### src/rtl/d_lsu_sequencer.sv
// d_lsu_sequencer
//   Multi-cycle sequencer for D-format loads and stores. It latches the
//   instruction fields at start, forms the effective address
//   Rn + sext(imm9), and then owns the RAM and register-file write controls
//   until done. Loads can be byte/half/word/double, sign- or zero-extended.
//   Stores narrower than DATA_WIDTH use a read-modify-write cycle.
//
//   Instruction layout: I = {op[10:0], imm9, op2, Rn, Rt}
//     op[10:9] access size, op[2] signed load, op[1] load
//
//   Ports
//     clock, reset_n       rising-edge clock, asynchronous active-low reset
//     start, I             one-cycle request and instruction (taken only when idle)
//     rf_a_data/rf_b_data  Rn / Rt contents, held valid while busy
//     rf_sa/rf_sb/rf_da    register-file read selects and write destination
//     rf_w, rf_wdata       register write strobe and extended load data
//     mem_addr, mem_we,
//     mem_wdata, mem_rdata RAM word port (read data MEM_LATENCY cycles after addr)
//     busy, done, fault    not-idle flag, completion pulse, abort flag with done
//
//   Optional feature macro: ALIGN_CHECK_EN
//     defined   : an access misaligned for its size finishes at once with fault=1
//     undefined : the low address bits are cleared to the access size; fault=0
module d_lsu_sequencer #(
   parameter int unsigned DATA_WIDTH     = 64,
   parameter int unsigned RAM_ADDR_WIDTH = 16,
   parameter int unsigned MEM_LATENCY    = 1
) (
   input  logic                      clock,
   input  logic                      reset_n,
   input  logic                      start,
   input  logic [31:0]               I,
   input  logic [DATA_WIDTH-1:0]     rf_a_data,
   input  logic [DATA_WIDTH-1:0]     rf_b_data,
   output logic [4:0]                rf_sa,
   output logic [4:0]                rf_sb,
   output logic [4:0]                rf_da,
   output logic                      rf_w,
   output logic [DATA_WIDTH-1:0]     rf_wdata,
   output logic [RAM_ADDR_WIDTH-1:0] mem_addr,
   output logic                      mem_we,
   output logic [DATA_WIDTH-1:0]     mem_wdata,
   input  logic [DATA_WIDTH-1:0]     mem_rdata,
   output logic                      busy,
   output logic                      done,
   output logic                      fault
);

   localparam int unsigned LANE_W   = $clog2(DATA_WIDTH / 8);
   localparam logic [1:0]  MAX_SIZE = 2'(LANE_W);
   localparam logic [1:0]  LAT_INIT = 2'(MEM_LATENCY - 1);

   typedef enum logic [2:0] {
      S_IDLE, S_ADDR, S_READ, S_MERGE, S_WRITE, S_WB, S_FIN
   } state_t;

   // Low (8 << sz) bits set; all ones for a full-width access.
   function automatic logic [DATA_WIDTH-1:0] size_mask(input logic [1:0] sz);
      logic [DATA_WIDTH-1:0] m;
      if (sz >= MAX_SIZE) m = '1;
      else                m = (DATA_WIDTH'(1) << (32'd8 << sz)) - DATA_WIDTH'(1);
      return m;
   endfunction

   function automatic logic [DATA_WIDTH-1:0] load_extend(
      input logic [DATA_WIDTH-1:0] word,
      input logic [LANE_W-1:0]     lane,
      input logic [1:0]            sz,
      input logic                  sgn
   );
      logic [DATA_WIDTH-1:0] m;
      logic [DATA_WIDTH-1:0] sh;
      logic                  neg;
      m   = size_mask(sz);
      sh  = (word >> {lane, 3'b000}) & m;
      // m ^ (m >> 1) isolates the most significant bit of the lane: its sign.
      neg = sgn && ((sh & (m ^ (m >> 1))) != '0);
      return neg ? (sh | ~m) : sh;
   endfunction

   function automatic logic [DATA_WIDTH-1:0] store_merge(
      input logic [DATA_WIDTH-1:0] word,
      input logic [DATA_WIDTH-1:0] src,
      input logic [LANE_W-1:0]     lane,
      input logic [1:0]            sz
   );
      logic [DATA_WIDTH-1:0] m;
      m = size_mask(sz) << {lane, 3'b000};
      return (word & ~m) | ((src << {lane, 3'b000}) & m);
   endfunction

   state_t                    state_q, state_d;
   logic [1:0]                size_q, size_d;
   logic                      is_load_q, is_load_d;
   logic                      is_signed_q, is_signed_d;
   logic [8:0]                imm_q, imm_d;
   logic [4:0]                rf_sa_q, rf_sa_d;
   logic [4:0]                rf_sb_q, rf_sb_d;
   logic [LANE_W-1:0]         lane_q, lane_d;
   logic [1:0]                cnt_q, cnt_d;
   logic [DATA_WIDTH-1:0]     data_q, data_d;
   logic [RAM_ADDR_WIDTH-1:0] mem_addr_q, mem_addr_d;
   logic                      mem_we_q, mem_we_d;
   logic [DATA_WIDTH-1:0]     mem_wdata_q, mem_wdata_d;
   logic                      rf_w_q, rf_w_d;
   logic [DATA_WIDTH-1:0]     rf_wdata_q, rf_wdata_d;
   logic                      busy_q, busy_d;
   logic                      done_q, done_d;
   logic                      fault_q, fault_d;

   logic [DATA_WIDTH-1:0]     ea;
   logic [LANE_W-1:0]         align_m;
   logic                      unused_op;

   assign ea        = rf_a_data + {{(DATA_WIDTH-9){imm_q[8]}}, imm_q};
   assign align_m   = LANE_W'((32'd1 << size_q) - 32'd1);
   assign unused_op = ^{I[29:24], I[21], I[11:10]};

   always_comb begin
      state_d     = state_q;
      size_d      = size_q;
      is_load_d   = is_load_q;
      is_signed_d = is_signed_q;
      imm_d       = imm_q;
      rf_sa_d     = rf_sa_q;
      rf_sb_d     = rf_sb_q;
      lane_d      = lane_q;
      cnt_d       = cnt_q;
      data_d      = data_q;
      mem_addr_d  = mem_addr_q;
      mem_wdata_d = mem_wdata_q;
      rf_wdata_d  = rf_wdata_q;
      fault_d     = 1'b0;

      case (state_q)
         S_IDLE: begin
            if (start) begin
               size_d      = (I[31:30] > MAX_SIZE) ? MAX_SIZE : I[31:30];
               is_signed_d = I[23];
               is_load_d   = I[22];
               imm_d       = I[20:12];
               rf_sa_d     = I[9:5];
               rf_sb_d     = I[4:0];
               state_d     = S_ADDR;
            end
         end
         S_ADDR: begin
            mem_addr_d = RAM_ADDR_WIDTH'(ea >> LANE_W);
            lane_d     = ea[LANE_W-1:0] & ~align_m;
`ifdef ALIGN_CHECK_EN
            if ((ea[LANE_W-1:0] & align_m) != '0) begin
               fault_d = 1'b1;
               state_d = S_FIN;
            end else
`endif
            if (!is_load_q && (size_q == MAX_SIZE)) begin
               mem_wdata_d = rf_b_data;
               state_d     = S_WRITE;
            end else begin
               cnt_d   = LAT_INIT;
               state_d = S_READ;
            end
         end
         S_READ: begin
            if (cnt_q == 2'd0) begin
               data_d = mem_rdata;
               if (is_load_q) begin
                  rf_wdata_d = load_extend(mem_rdata, lane_q, size_q, is_signed_q);
                  state_d    = S_WB;
               end else begin
                  state_d    = S_MERGE;
               end
            end else begin
               cnt_d = cnt_q - 2'd1;
            end
         end
         S_MERGE: begin
            mem_wdata_d = store_merge(data_q, rf_b_data, lane_q, size_q);
            state_d     = S_WRITE;
         end
         S_WRITE: state_d = S_FIN;
         S_WB:    state_d = S_FIN;
         S_FIN:   state_d = S_IDLE;
         default: state_d = S_IDLE;
      endcase

      // Strobes are registered from the next state so they line up with it.
      mem_we_d = (state_d == S_WRITE);
      rf_w_d   = (state_d == S_WB);
      done_d   = (state_d == S_FIN);
      busy_d   = (state_d != S_IDLE);
   end

   always_ff @(posedge clock or negedge reset_n) begin
      if (!reset_n) begin
         state_q     <= S_IDLE;
         size_q      <= '0;
         is_load_q   <= 1'b0;
         is_signed_q <= 1'b0;
         imm_q       <= '0;
         rf_sa_q     <= '0;
         rf_sb_q     <= '0;
         lane_q      <= '0;
         cnt_q       <= '0;
         data_q      <= '0;
         mem_addr_q  <= '0;
         mem_we_q    <= 1'b0;
         mem_wdata_q <= '0;
         rf_w_q      <= 1'b0;
         rf_wdata_q  <= '0;
         busy_q      <= 1'b0;
         done_q      <= 1'b0;
         fault_q     <= 1'b0;
      end else begin
         state_q     <= state_d;
         size_q      <= size_d;
         is_load_q   <= is_load_d;
         is_signed_q <= is_signed_d;
         imm_q       <= imm_d;
         rf_sa_q     <= rf_sa_d;
         rf_sb_q     <= rf_sb_d;
         lane_q      <= lane_d;
         cnt_q       <= cnt_d;
         data_q      <= data_d;
         mem_addr_q  <= mem_addr_d;
         mem_we_q    <= mem_we_d;
         mem_wdata_q <= mem_wdata_d;
         rf_w_q      <= rf_w_d;
         rf_wdata_q  <= rf_wdata_d;
         busy_q      <= busy_d;
         done_q      <= done_d;
         fault_q     <= fault_d;
      end
   end

   assign rf_sa     = rf_sa_q;
   assign rf_sb     = rf_sb_q;
   assign rf_da     = rf_sb_q;
   assign rf_w      = rf_w_q;
   assign rf_wdata  = rf_wdata_q;
   assign mem_addr  = mem_addr_q;
   assign mem_we    = mem_we_q;
   assign mem_wdata = mem_wdata_q;
   assign busy      = busy_q;
   assign done      = done_q;
   assign fault     = fault_q;

endmodule

### config.mk
export PLATFORM = asap7
export DESIGN_NAME = d_lsu_sequencer
export DESIGN_NICKNAME = d
export VERILOG_FILES = /design/src/rtl/d_lsu_sequencer.sv
export SDC_FILE = /design/constraint.sdc
export NUM_CORES = 1
export LEC_CHECK = 0
export BUFFER_PORTS_ARGS = -buffer_cell BUFx2_ASAP7_75t_R
export CAP_MARGIN = 20
export CELL_PAD_IN_SITES_DETAIL_PLACEMENT = 0
export CELL_PAD_IN_SITES_GLOBAL_PLACEMENT = 2
export CORE_UTILIZATION = 36
export CORNER = WC
export CTS_BUF_LIST = BUFx16f_ASAP7_75t_R
export DETAILED_ROUTE_END_ITERATION = 10
export GPL_TIMING_DRIVEN = 0
export HOLD_SLACK_MARGIN = 12.0
export PLACE_DENSITY = 0.94
export SLEW_MARGIN = 20
export SYNTH_ARGS = -nofsm -noshare
export SYNTH_HDL_FRONTEND = slang
export SYNTH_SLANG_ARGS = --single-unit
### constraint.sdc
# times in ps, capacitances in fF
create_clock -name clock -period 650 [get_ports clock]
set_clock_uncertainty 5 [all_clocks]
set_input_delay 97.5 -clock clock [delete_from_list [all_inputs] [get_ports clock]]
set_output_delay 97.5 -clock clock [all_outputs]
set_load 0.5 [all_outputs]
==> metrics, run 1 <==
status completed; Core ar. 677 um^2; WL per Instance 3.06 um; Ys Warns 1; CP max-delay cell DFFASRHQNx1; layout cell share with drive strength beyond 1 35.3%; crit-path max FO 10; register area share after synthesis 37.3%; Synth area leader DFFASRHQNx1; die area 795 um^2; Vias 21.7k; MaxCap Viol Count 0; PortBufs 329; clock-pin transition on the worst setup and hold timing paths 22 ps; drc violations 0; Avg Inst Size Synth 0.127 um^2; largest net degree at the start of global routing 58; H-Tree Depth 1; gr usage total 12.4%; fmax 1.57 GHz; Power Total 0.00263 W; number of CTS-inserted buffers 17; CTS sink cnt 243; unrepaired setup endpoints after global routing false; net switching share of the total power 41.3%; Async SR Flop Fraction 100%; Cell Area, Synth 247 um^2; Synth top cells by count INVx1 (279), DFFASRHQNx1 (243), AO21x1 (237); static leakage 2790 nW; max-slew headroom at the worst pin 48.8%; CP required 708 ps; min cycle time layout 637 ps; Routability Congestion 0.675; hold_ws 22.8 ps; Worst Hold Class in2reg; Largest stage delay, worst path 122 ps; slack of the critical path 13.0 ps; Slew Viols, Final 0; count leader, synth INVx1; vias in the first global route 19.2k; Slew @ Worst Pin 164 ps; hold path depth 2; Worst Setup Path Type reg2reg; TNS Setup 0 ps; count of different cell masters after synthesis 41; Top FF cell, synth DFFASRHQNx1; Routed Wire Length 8550 um; DR iter-0 viols 663; power share of the combinational group 61.2%; synth top area cells DFFASRHQNx1 (37%), AO21x1 (8.4%), NAND2x1 (7.6%); Final ANT Viol Nets 0; r2r worst-path depth 9; Final Cycle Share 98.0%; post-DR vias/cell 7.78; Hold Vio Cnt, Final 0; Pint 0.00154 W; CTS tree done; share of the synthesized area in the top cell type 37.3%; Die X 28.2 um; Post-Syn Instances 1,944; worst skew pair latency 99 ps; critical path cell sequence BUFx3, BUFx3, AND2x2, BUFx2, NAND2x1, NAND2x1, OA22x2, OA211x2, OAI22x1; Die Ht 28.2 um; Pwr Density 8850 nW/um^2; first-pass GRT wire length 12,000 um; post-place setup slack -23.7 ps; Seq cells post-synth 243; DR pass1 iterations 4; final setup violation count 0; data arrival time of the critical path 695 ps; Area growth syn-to-layout 20.4%; net count reported at finish 2,770; CP Launch Type register; cell row count 96; clock group share of total power 10.5%; Starting Density 36.5%; Final HPWL DP 7090 um; Longest Clk Path Bufs 3; Seq pwr share 28.2%; GRT Residual Overflow 0; kind of end point of the critical path register; Net Sw Power 0.00109 W; final core utilization 43.9%; I/O pins 391; Worst VDD drop 3.31 mV; n_diodes 0; Root Driver BUFx16f
==> critical path, delay by kind of cell (launching register included) <==
| family | cells | cell delay [ps] |
|---|---|---|
| and+or+nand+nor | 3 | 175 |
| AOI/OAI and AO/OA | 3 | 139 |
| DFF | 1 | 122 |
| buffers and inverters | 3 | 156 |
==> placed cells by master (no fill, tap or decap), types with 21 or more instances in the layout <==
| cell | count |
|---|---|
| BUFx2 | 484 |
| INVx1 | 280 |
| DFFASRHQNx1 | 243 |
| TIEHIx1 | 243 |
| AO21x1 | 237 |
| NAND2x1 | 213 |
| OA211x2 | 141 |
| NOR2x1 | 118 |
| OA21x2 | 94 |
| AND2x2 | 66 |
| AOI22x1 | 58 |
| AO221x1 | 51 |
| OR3x1 | 42 |
| OAI21x1 | 36 |
| AOI21x1 | 28 |
| AND3x1 | 25 |
| AO32x1 | 25 |
| XNOR2x2 | 22 |
| OR2x2 | 21 |
==> what timing repair did <==
action	4_1_cts	5_1_grt
endpoints found under the setup margin	30	33
gates resized for setup	1	2
endpoints found under the hold margin	29	0
hold buffers	1	0
setup buffers	0	3
==> cell type report <==
class,count,area [um^2]
Buffer,166,13.0
Clock buffer,17,5.45
Clock inverter,12,1.04
Fill cell,3579,380
Inverter,280,12.3
Multi-Input combinational cell,1253,130
Sequential cell,243,92.1
Tap cell,241,7.03
Tie cell,244,10.7
Timing Repair Buffer,337,26.1
==> logic make-up after synthesis <==
group	count (synthesis)	share of synthesized area [%]
AO/OA/AOI/OAI	707	31.8
AND/OR/NAND/NOR	509	18.3
buffers and inverters	446	10.2
flip-flops	243	37.3
XOR/XNOR	29	1.88
adder cells (fa/ha/maj)	8	0.455
other	2	0.0354
==> flip-flops by register name, indices dropped and copies added (netlist names) <==
register and cells:
cnt_q 2, rf_da 5, is_signed_q 1, mem_addr 16, busy 1, mem_we 1, rf_wdata 64, size_q 2
is_load_q 1, state_q 3, done 1, rf_w 1, mem_wdata 64, lane_q 3, data_q 64, imm_q 9
rf_sa 5
==> power groups by stage <==
stage	logic, W	clock network (W)	registers [W]
4_1_cts	0.00159	0.000279	0.000742
3_3_place_gp	0.00157	0	0.000751
5_1_grt	0.00167	0.000291	0.000752
3_5_place_dp	0.00158	0	0.000748
6_report	0.00161	0.000277	0.000742
2_1_floorplan	0.00121	0	0.000721
==> per-layer routing <==
metal | vias up | global-route usage [%] | routed length, um
M7 | - | 0 | 0
M6 | 0 | 0 | 7
M2 | 12000 | 28.6 | 2970
M4 | 296 | 5.31 | 1310
M5 | 6 | 2.80 | 332
M3 | 1888 | 24.2 | 3920
M1 | 7560 | - | -
==> through the flow <==
step | area (um^2) | std cells
6_report | 297 | 2793
5_1_grt | 297 | 2793
4_1_cts | 297 | 2790
3_5_place_dp | 290 | 2760
3_3_place_gp | 289 | 2756
2_1_floorplan | 258 | 2186
==> worst paths after layout <==
| path | startpoint | endpoint | slack [ps] |
|---|---|---|---|
| min reg2reg | mem_wdata[59]$_DFFE_PN0P_ | mem_wdata[59]$_DFFE_PN0P_ | 78 |
| max reg2reg | lane_q[1]$_DFFE_PN0P_ | mem_wdata[38]$_DFFE_PN0P_ | 13 |
| max | lane_q[1]$_DFFE_PN0P_ | mem_wdata[38]$_DFFE_PN0P_ | 13 |
| min in group asynchronous | reset_n | data_q[50]$_DFFE_PN0P_ | 25 |
| max in group asynchronous | reset_n | mem_addr[6]$_DFFE_PN0P_ | 396 |
| min | I[6] | rf_sa[1]$_DFFE_PN0P_ | 23 |
No activity file was read; power rests on OpenSTA's default activity.
==> run 2, diff against run 1 <==
- ABC_AREA: unset -> 1
==> metrics, run 2 <==
Routability Congestion 0.631 (was 0.675); Routed Wire Length 8670 um (was 8550 um); MaxCap Viol Count 0 (unchanged); most frequent cells in the layout BUFx2 (448), INVx1 (294), AO21x1 (281), DFFASRHQNx1 (243), TIEHIx1 (243) (was BUFx2 (484), INVx1 (280), DFFASRHQNx1 (243), TIEHIx1 (243), AO21x1 (237)); I/O pins 391 (unchanged); largest net degree at the start of global routing 58 (unchanged); Worst Setup Path Type reg2reg (unchanged); CTS tree done (unchanged); CP max-delay cell DFFASRHQNx1 (unchanged); H-Tree Depth 1 (unchanged); Final HPWL DP 7280 um (was 7090 um); Die Ht 28.6 um (was 28.2 um); PortBufs 334 (was 329); Async SR Flop Fraction 100% (unchanged); Synth top cells by count INVx1 (292), AO21x1 (281), DFFASRHQNx1 (243) (was INVx1 (279), DFFASRHQNx1 (243), AO21x1 (237)); Largest stage delay, worst path 112 ps (was 122 ps); Placed Cells 2,869 (was 2,760); number of CTS-inserted buffers 17 (unchanged); register area share after synthesis 36.1% (was 37.3%); crit-path max FO 10 (unchanged); Final Cycle Share 86.0% (was 98.0%); cell row count 98 (was 96); vias in the first global route 19.4k (was 19.2k); Avg Inst Size Synth 0.125 um^2 (was 0.127 um^2); min cycle time layout 559 ps (was 637 ps); WL per Instance 2.99 um (was 3.06 um); Hold Vio Cnt, Final 0 (unchanged); Cell Area, Synth 255 um^2 (was 247 um^2); Longest Clk Path Bufs 3 (unchanged); first-pass GRT wire length 12,300 um (was 12,000 um); Placed Area 299 um^2 (was 290 um^2); DR iter-0 viols 412 (was 663); final core utilization 43.4% (was 43.9%); clock-pin transition on the worst setup and hold timing paths 22 ps (about the same); unrepaired setup endpoints after global routing false (unchanged); worst skew pair latency 99 ps (about the same); GRT Residual Overflow 0 (unchanged); DR pass1 iterations 4 (unchanged); Slew @ Worst Pin 150 ps (was 164 ps); Worst Hold Class in2async (was in2reg); Layout fillers 3,837 (was 3,579); gr usage total 12.4% (about the same); Power Total 0.00269 W (was 0.00263 W); Synth area leader DFFASRHQNx1 (unchanged); max-slew headroom at the worst pin 53.1% (was 48.8%); Final Instance Area 305 um^2 (was 297 um^2); Slew Viols, Final 0 (unchanged); count of different cell masters after synthesis 39 (was 41); fmax 1.79 GHz (was 1.57 GHz); count leader, synth INVx1 (unchanged); post-DR vias/cell 7.46 (was 7.78); n_diodes 0 (unchanged); die area 819 um^2 (was 795 um^2); Setup Fix Bufs, Post-CTS 0 (unchanged); most numerous cell on the critical path AO21x1; kind of end point of the critical path register (unchanged); Root Driver BUFx16f (unchanged); hold_buf cts 1 (unchanged); CTS sink cnt 243 (unchanged); Pwr Density 8820 nW/um^2 (was 8850 nW/um^2); Vias 21.6k (was 21.7k); Post-Syn Instances 2,043 (was 1,944); final setup violation count 0 (unchanged); Ys Warns 1 (unchanged); Area growth syn-to-layout 19.7% (was 20.4%); status completed (unchanged); critical path cell sequence INVx1, BUFx4f, NOR2x1, AO21x1, NAND2x1, BUFx3, OAI21x1, AO21x1, AOI22x1 (was BUFx3, BUFx3, AND2x2, BUFx2, NAND2x1, NAND2x1, OA22x2, OA211x2, OAI22x1); non-filler cells, final 2,899 (was 2,793); static leakage 2950 nW (was 2790 nW); Die X 28.6 um (was 28.2 um); layout cell share with drive strength beyond 1 30.8% (was 35.3%); Final ANT Viol Nets 0 (unchanged); synth top area cells DFFASRHQNx1 (36%), AO21x1 (9.6%), AOI21x1 (9.4%) (was DFFASRHQNx1 (37%), AO21x1 (8.4%), NAND2x1 (7.6%)); CP required 710 ps (was 708 ps); Post-CTS Resized 0 (was 1); share of the synthesized area in the top cell type 36.1% (was 37.3%); drc violations 0 (unchanged); CP Launch Type register (unchanged); Seq cells post-synth 243 (unchanged); Worst VDD drop 2.81 mV (was 3.31 mV); net count reported at finish 2,871 (was 2,770); leading cell type in the layout, fill and taps excluded BUFx2 (unchanged); data arrival time of the critical path 619 ps (was 695 ps); Top FF cell, synth DFFASRHQNx1 (unchanged); Starting Density 36.3% (was 36.5%); Core ar. 703 um^2 (was 677 um^2)
-- run 2: logic make-up after synthesis --
logic type	Yosys count	share of synthesized area [%]
other cells	2	0.0343
simple gates	474	16.5
compound gates	858	36.3
buf+inv	447	9.90
fa+ha+maj	1	0.0800
flops	243	36.1
xor+xnor	18	1.13
-- run 2: stage by stage --
step	hold WS [ps]	worst slack, ps	TNS [ps]
after floorplan	64.3	170	0
after global placement	78.3	-265	-56717
after global routing	23.3	74.7	0
final	23.6	90.9	0
after CTS	20.3	96.9	0
after detailed placement	78.9	98.7	0
-- run 2: cell type report --
type	instances	area (um^2)	area share [%]
timing repair buffer	339	26.2	8.57
clock inverter	12	0.860	0.282
sequential	243	92.1	30.2
multi-input combinational	1351	138	45.1
clock buffer	17	5.45	1.79
buffer	146	11.9	3.91
tap	246	7.17	2.35
inverter	301	13.3	4.36
tie	244	10.7	3.50
-- run 2: final timing paths --
check	startpoint	end	slack, ps	depth (start not counted)
min reg2reg	mem_wdata[44]$_DFFE_PN0P_	mem_wdata[44]$_DFFE_PN0P_	78	1
min	reset_n	mem_wdata[26]$_DFFE_PN0P_	24	2
max	lane_q[0]$_DFFE_PN0P_	mem_wdata[22]$_DFFE_PN0P_	91	9
max reg2reg	lane_q[0]$_DFFE_PN0P_	mem_wdata[22]$_DFFE_PN0P_	91	9
max in group asynchronous	reset_n	rf_wdata[41]$_DFFE_PN0P_	334	5
min in group clock	I[12]	imm_q[0]$_DFFE_PN0P_	28	2
-- run 2: power by group --
group	switching, W	internal (W)	leakage (nW)	total (W)
logic	0.000962	0.000728	2210	0.00169
clock network	0.000133	0.000146	133	0.000280
registers	0.000105	0.000616	605	0.000722
total	0.00120	0.00149	2950	0.00269
-- run 2: per-layer routing --
metal / GRT usage, % / vias to the layer above / wire [um]
M1: - / 7635 / -
M2: 27.6 / 12000 / 2980
M3: 24.7 / 1744 / 4070
M4: 4.21 / 280 / 1150
M5: 4.05 / 4 / 461
M6: 0 / 2 / 1
M7: 0.0407 / - / 3
-- run 2: critical path, delay by kind of cell (launching register included) --
kind	cells	cell delay (ps)
AOI/OAI and AO/OA	4	131
buffers and inverters	3	154
DFF	1	112
and+or+nand+nor	2	117
==> run 3, diff against run 2 <==
- GPL_TIMING_DRIVEN: 0 -> unset
==> metrics, run 3 (synthesized netlist as in run 2, its figures left out) <==
net switching share of the total power 44.2% (was 44.6%); Core ar. 703 um^2 (unchanged); Final HPWL DP 6320 um (was 7280 um); max-slew headroom at the worst pin 22.9% (was 53.1%); n_diodes 0 (unchanged); H-Tree Depth 1 (unchanged); M4 WL 956 um (was 1150 um); Worst Hold Class in2async (unchanged); crit-path max FO 35 (was 10); die area 819 um^2 (unchanged); Layout fillers 3,743 (was 3,837); final core utilization 42.2% (was 43.4%); Slew @ Worst Pin 247 ps (was 150 ps); Worst Setup Path Type reg2reg (unchanged); DR pass1 iterations 4 (unchanged); Hold Vio Cnt, Final 0 (unchanged); DR iter-0 viols 355 (was 412); min cycle time layout 589 ps (was 559 ps); data arrival time of the critical path 645 ps (was 619 ps); power share of the combinational group 60.9% (was 62.8%); CP required 707 ps (was 710 ps); Final ANT Viol Nets 0 (unchanged); CP Launch Type register (unchanged); Vias 20.9k (was 21.6k); uppermost layer routed M7 (unchanged); GRT Residual Overflow 0 (unchanged); Area growth syn-to-layout 16.4% (was 19.7%); Net Sw Power 0.00116 W (was 0.00120 W); largest net degree at the start of global routing 72 (was 58); final setup violation count 0 (unchanged); RR Startpoint lane_q[0]$_DFFE_PN0P_ (unchanged); net count reported at finish 2,771 (was 2,871); R2R Path End rf_wdata[38]$_DFFE_PN0P_ (was mem_wdata[22]$_DFFE_PN0P_); layout cell share with drive strength beyond 1 28.2% (was 30.8%); Reg area 92.1 um^2 (unchanged); Starting Density 36.3% (unchanged); area of the multi-input gates 138 um^2 (about the same); clock group share of total power 11.0% (was 10.4%); Longest Clk Path Bufs 3 (unchanged); status completed (unchanged); Slew Viols, Final 0 (unchanged); PortBufs 335 (was 334); Worst R2R Setup Slack 61 ps (was 91 ps); Root Driver BUFx16f (unchanged); Die Ht 28.6 um (unchanged); cell row count 98 (unchanged); gr usage total 11.3% (was 12.4%); unrepaired setup endpoints after global routing false (unchanged); Die X 28.6 um (unchanged); first-pass GRT wire length 11,400 um (was 12,300 um); Routability Congestion 0.651 (was 0.631); static leakage 2790 nW (was 2950 nW); Seq pwr share 28.1% (was 26.8%); worst skew pair latency 102 ps (was 99 ps); M2 Wirelength 2820 um (was 2980 um); I/O pins 391 (unchanged); kind of end point of the critical path register (unchanged); drc violations 0 (unchanged); WL per Instance 2.83 um (was 2.99 um); clock-pin transition on the worst setup and hold timing paths 22 ps (about the same); r2r worst-path depth 9 (unchanged); WL M3 3680 um (was 4070 um); worst setup path endpoint rf_wdata[38]$_DFFE_PN0P_ (was mem_wdata[22]$_DFFE_PN0P_); most frequent cells in the layout BUFx2 (357), INVx1 (290), AO21x1 (280), DFFASRHQNx1 (243), TIEHIx1 (243) (was BUFx2 (448), INVx1 (294), AO21x1 (281), DFFASRHQNx1 (243), TIEHIx1 (243)); Worst VDD drop 2.98 mV (was 2.81 mV); Routed Wire Length 7910 um (was 8670 um); TNS Setup 0 ps (unchanged); post-DR vias/cell 7.45 (was 7.46); CTS tree done (unchanged); vias in the first global route 18.5k (was 19.4k); Final Cycle Share 90.6% (was 86.0%); crit path launch lane_q[0]$_DFFE_PN0P_ (unchanged); number of CTS-inserted buffers 17 (unchanged); MaxCap Viol Count 0 (unchanged); fmax 1.70 GHz (was 1.79 GHz); Pwr Density 8800 nW/um^2 (was 8820 nW/um^2); Pint 0.00145 W (was 0.00149 W); leading cell type in the layout, fill and taps excluded BUFx2 (unchanged); CTS sink cnt 243 (unchanged)
run 3: worst min path at each step:
stage,cells after the start,start,slack (ps),to
after CTS,2,I[16],20,imm_q[4]$_DFFE_PN0P_
after global placement,1,mem_wdata[44]$_DFFE_PN0P_,79,mem_wdata[44]$_DFFE_PN0P_
after floorplan,0,reset_n,64,busy$_DFF_PN0_
after global routing,2,mem_rdata[28],21,data_q[28]$_DFFE_PN0P_
after detailed placement,1,mem_wdata[13]$_DFFE_PN0P_,79,mem_wdata[13]$_DFFE_PN0P_
final,2,reset_n,25,mem_we$_DFF_PN0_
run 3: through the flow:
step | area (um^2) | power (W) | std cells | hold WS, ps | setup WS [ps]
6_report | 297 | 0.00261 | 2799 | 25.0 | 61.3
2_1_floorplan | 266 | 0.00200 | 2285 | 64.3 | 170
3_5_place_dp | 290 | 0.00232 | 2769 | 78.9 | 69.3
4_1_cts | 297 | 0.00261 | 2799 | 20.3 | 68.5
3_3_place_gp | 290 | 0.00231 | 2769 | 78.6 | 75.0
5_1_grt | 297 | 0.00271 | 2799 | 20.8 | 42.7
run 3: cell type report:
cell class                      count  share of cell area, %
Clock buffer                       17                   1.84
Tap cell                          246                   2.42
Sequential cell                   243                   31.0
Multi-Input combinational cell   1351                   46.4
Timing Repair Buffer              385                   9.89
Inverter                          301                   4.53
Clock inverter                     12                  0.349
Tie cell                          244                   3.59
run 3: repair_timing:
action,CTS,global route
setup buffers,0,0
setup endpoints to repair,0,0
gates resized for setup,0,0
hold buffers,1,0
endpoints found under the hold margin,39,0
run 3: power by group through the flow:
stage	combinational (W)	clock, W	sequential [W]
floorplan	0.00129	0	0.000708
global placement	0.00157	0	0.000737
detailed placement	0.00158	0	0.000740
CTS	0.00159	0.000290	0.000734
global route	0.00167	0.000301	0.000744
finish	0.00159	0.000287	0.000734
run 3: critical path, cell delays in order (launching register included):
cell and delay [ps]:
DFFASRHQNx1 107, BUFx5 76, AND3x2 93, INVx2 28, OAI22x1 34, AOI21x1 24
AOI21x1 48, NAND2x2 19, BUFx5 65, AOI21x1 31
run 3: metal layers:
layer | up-vias | track usage (%)
M1 | 7435 | -
M2 | 11600 | 26.2
M3 | 1600 | 21.8
M4 | 237 | 3.41
M5 | 7 | 3.86
M6 | 5 | 0
M7 | - | 0.142
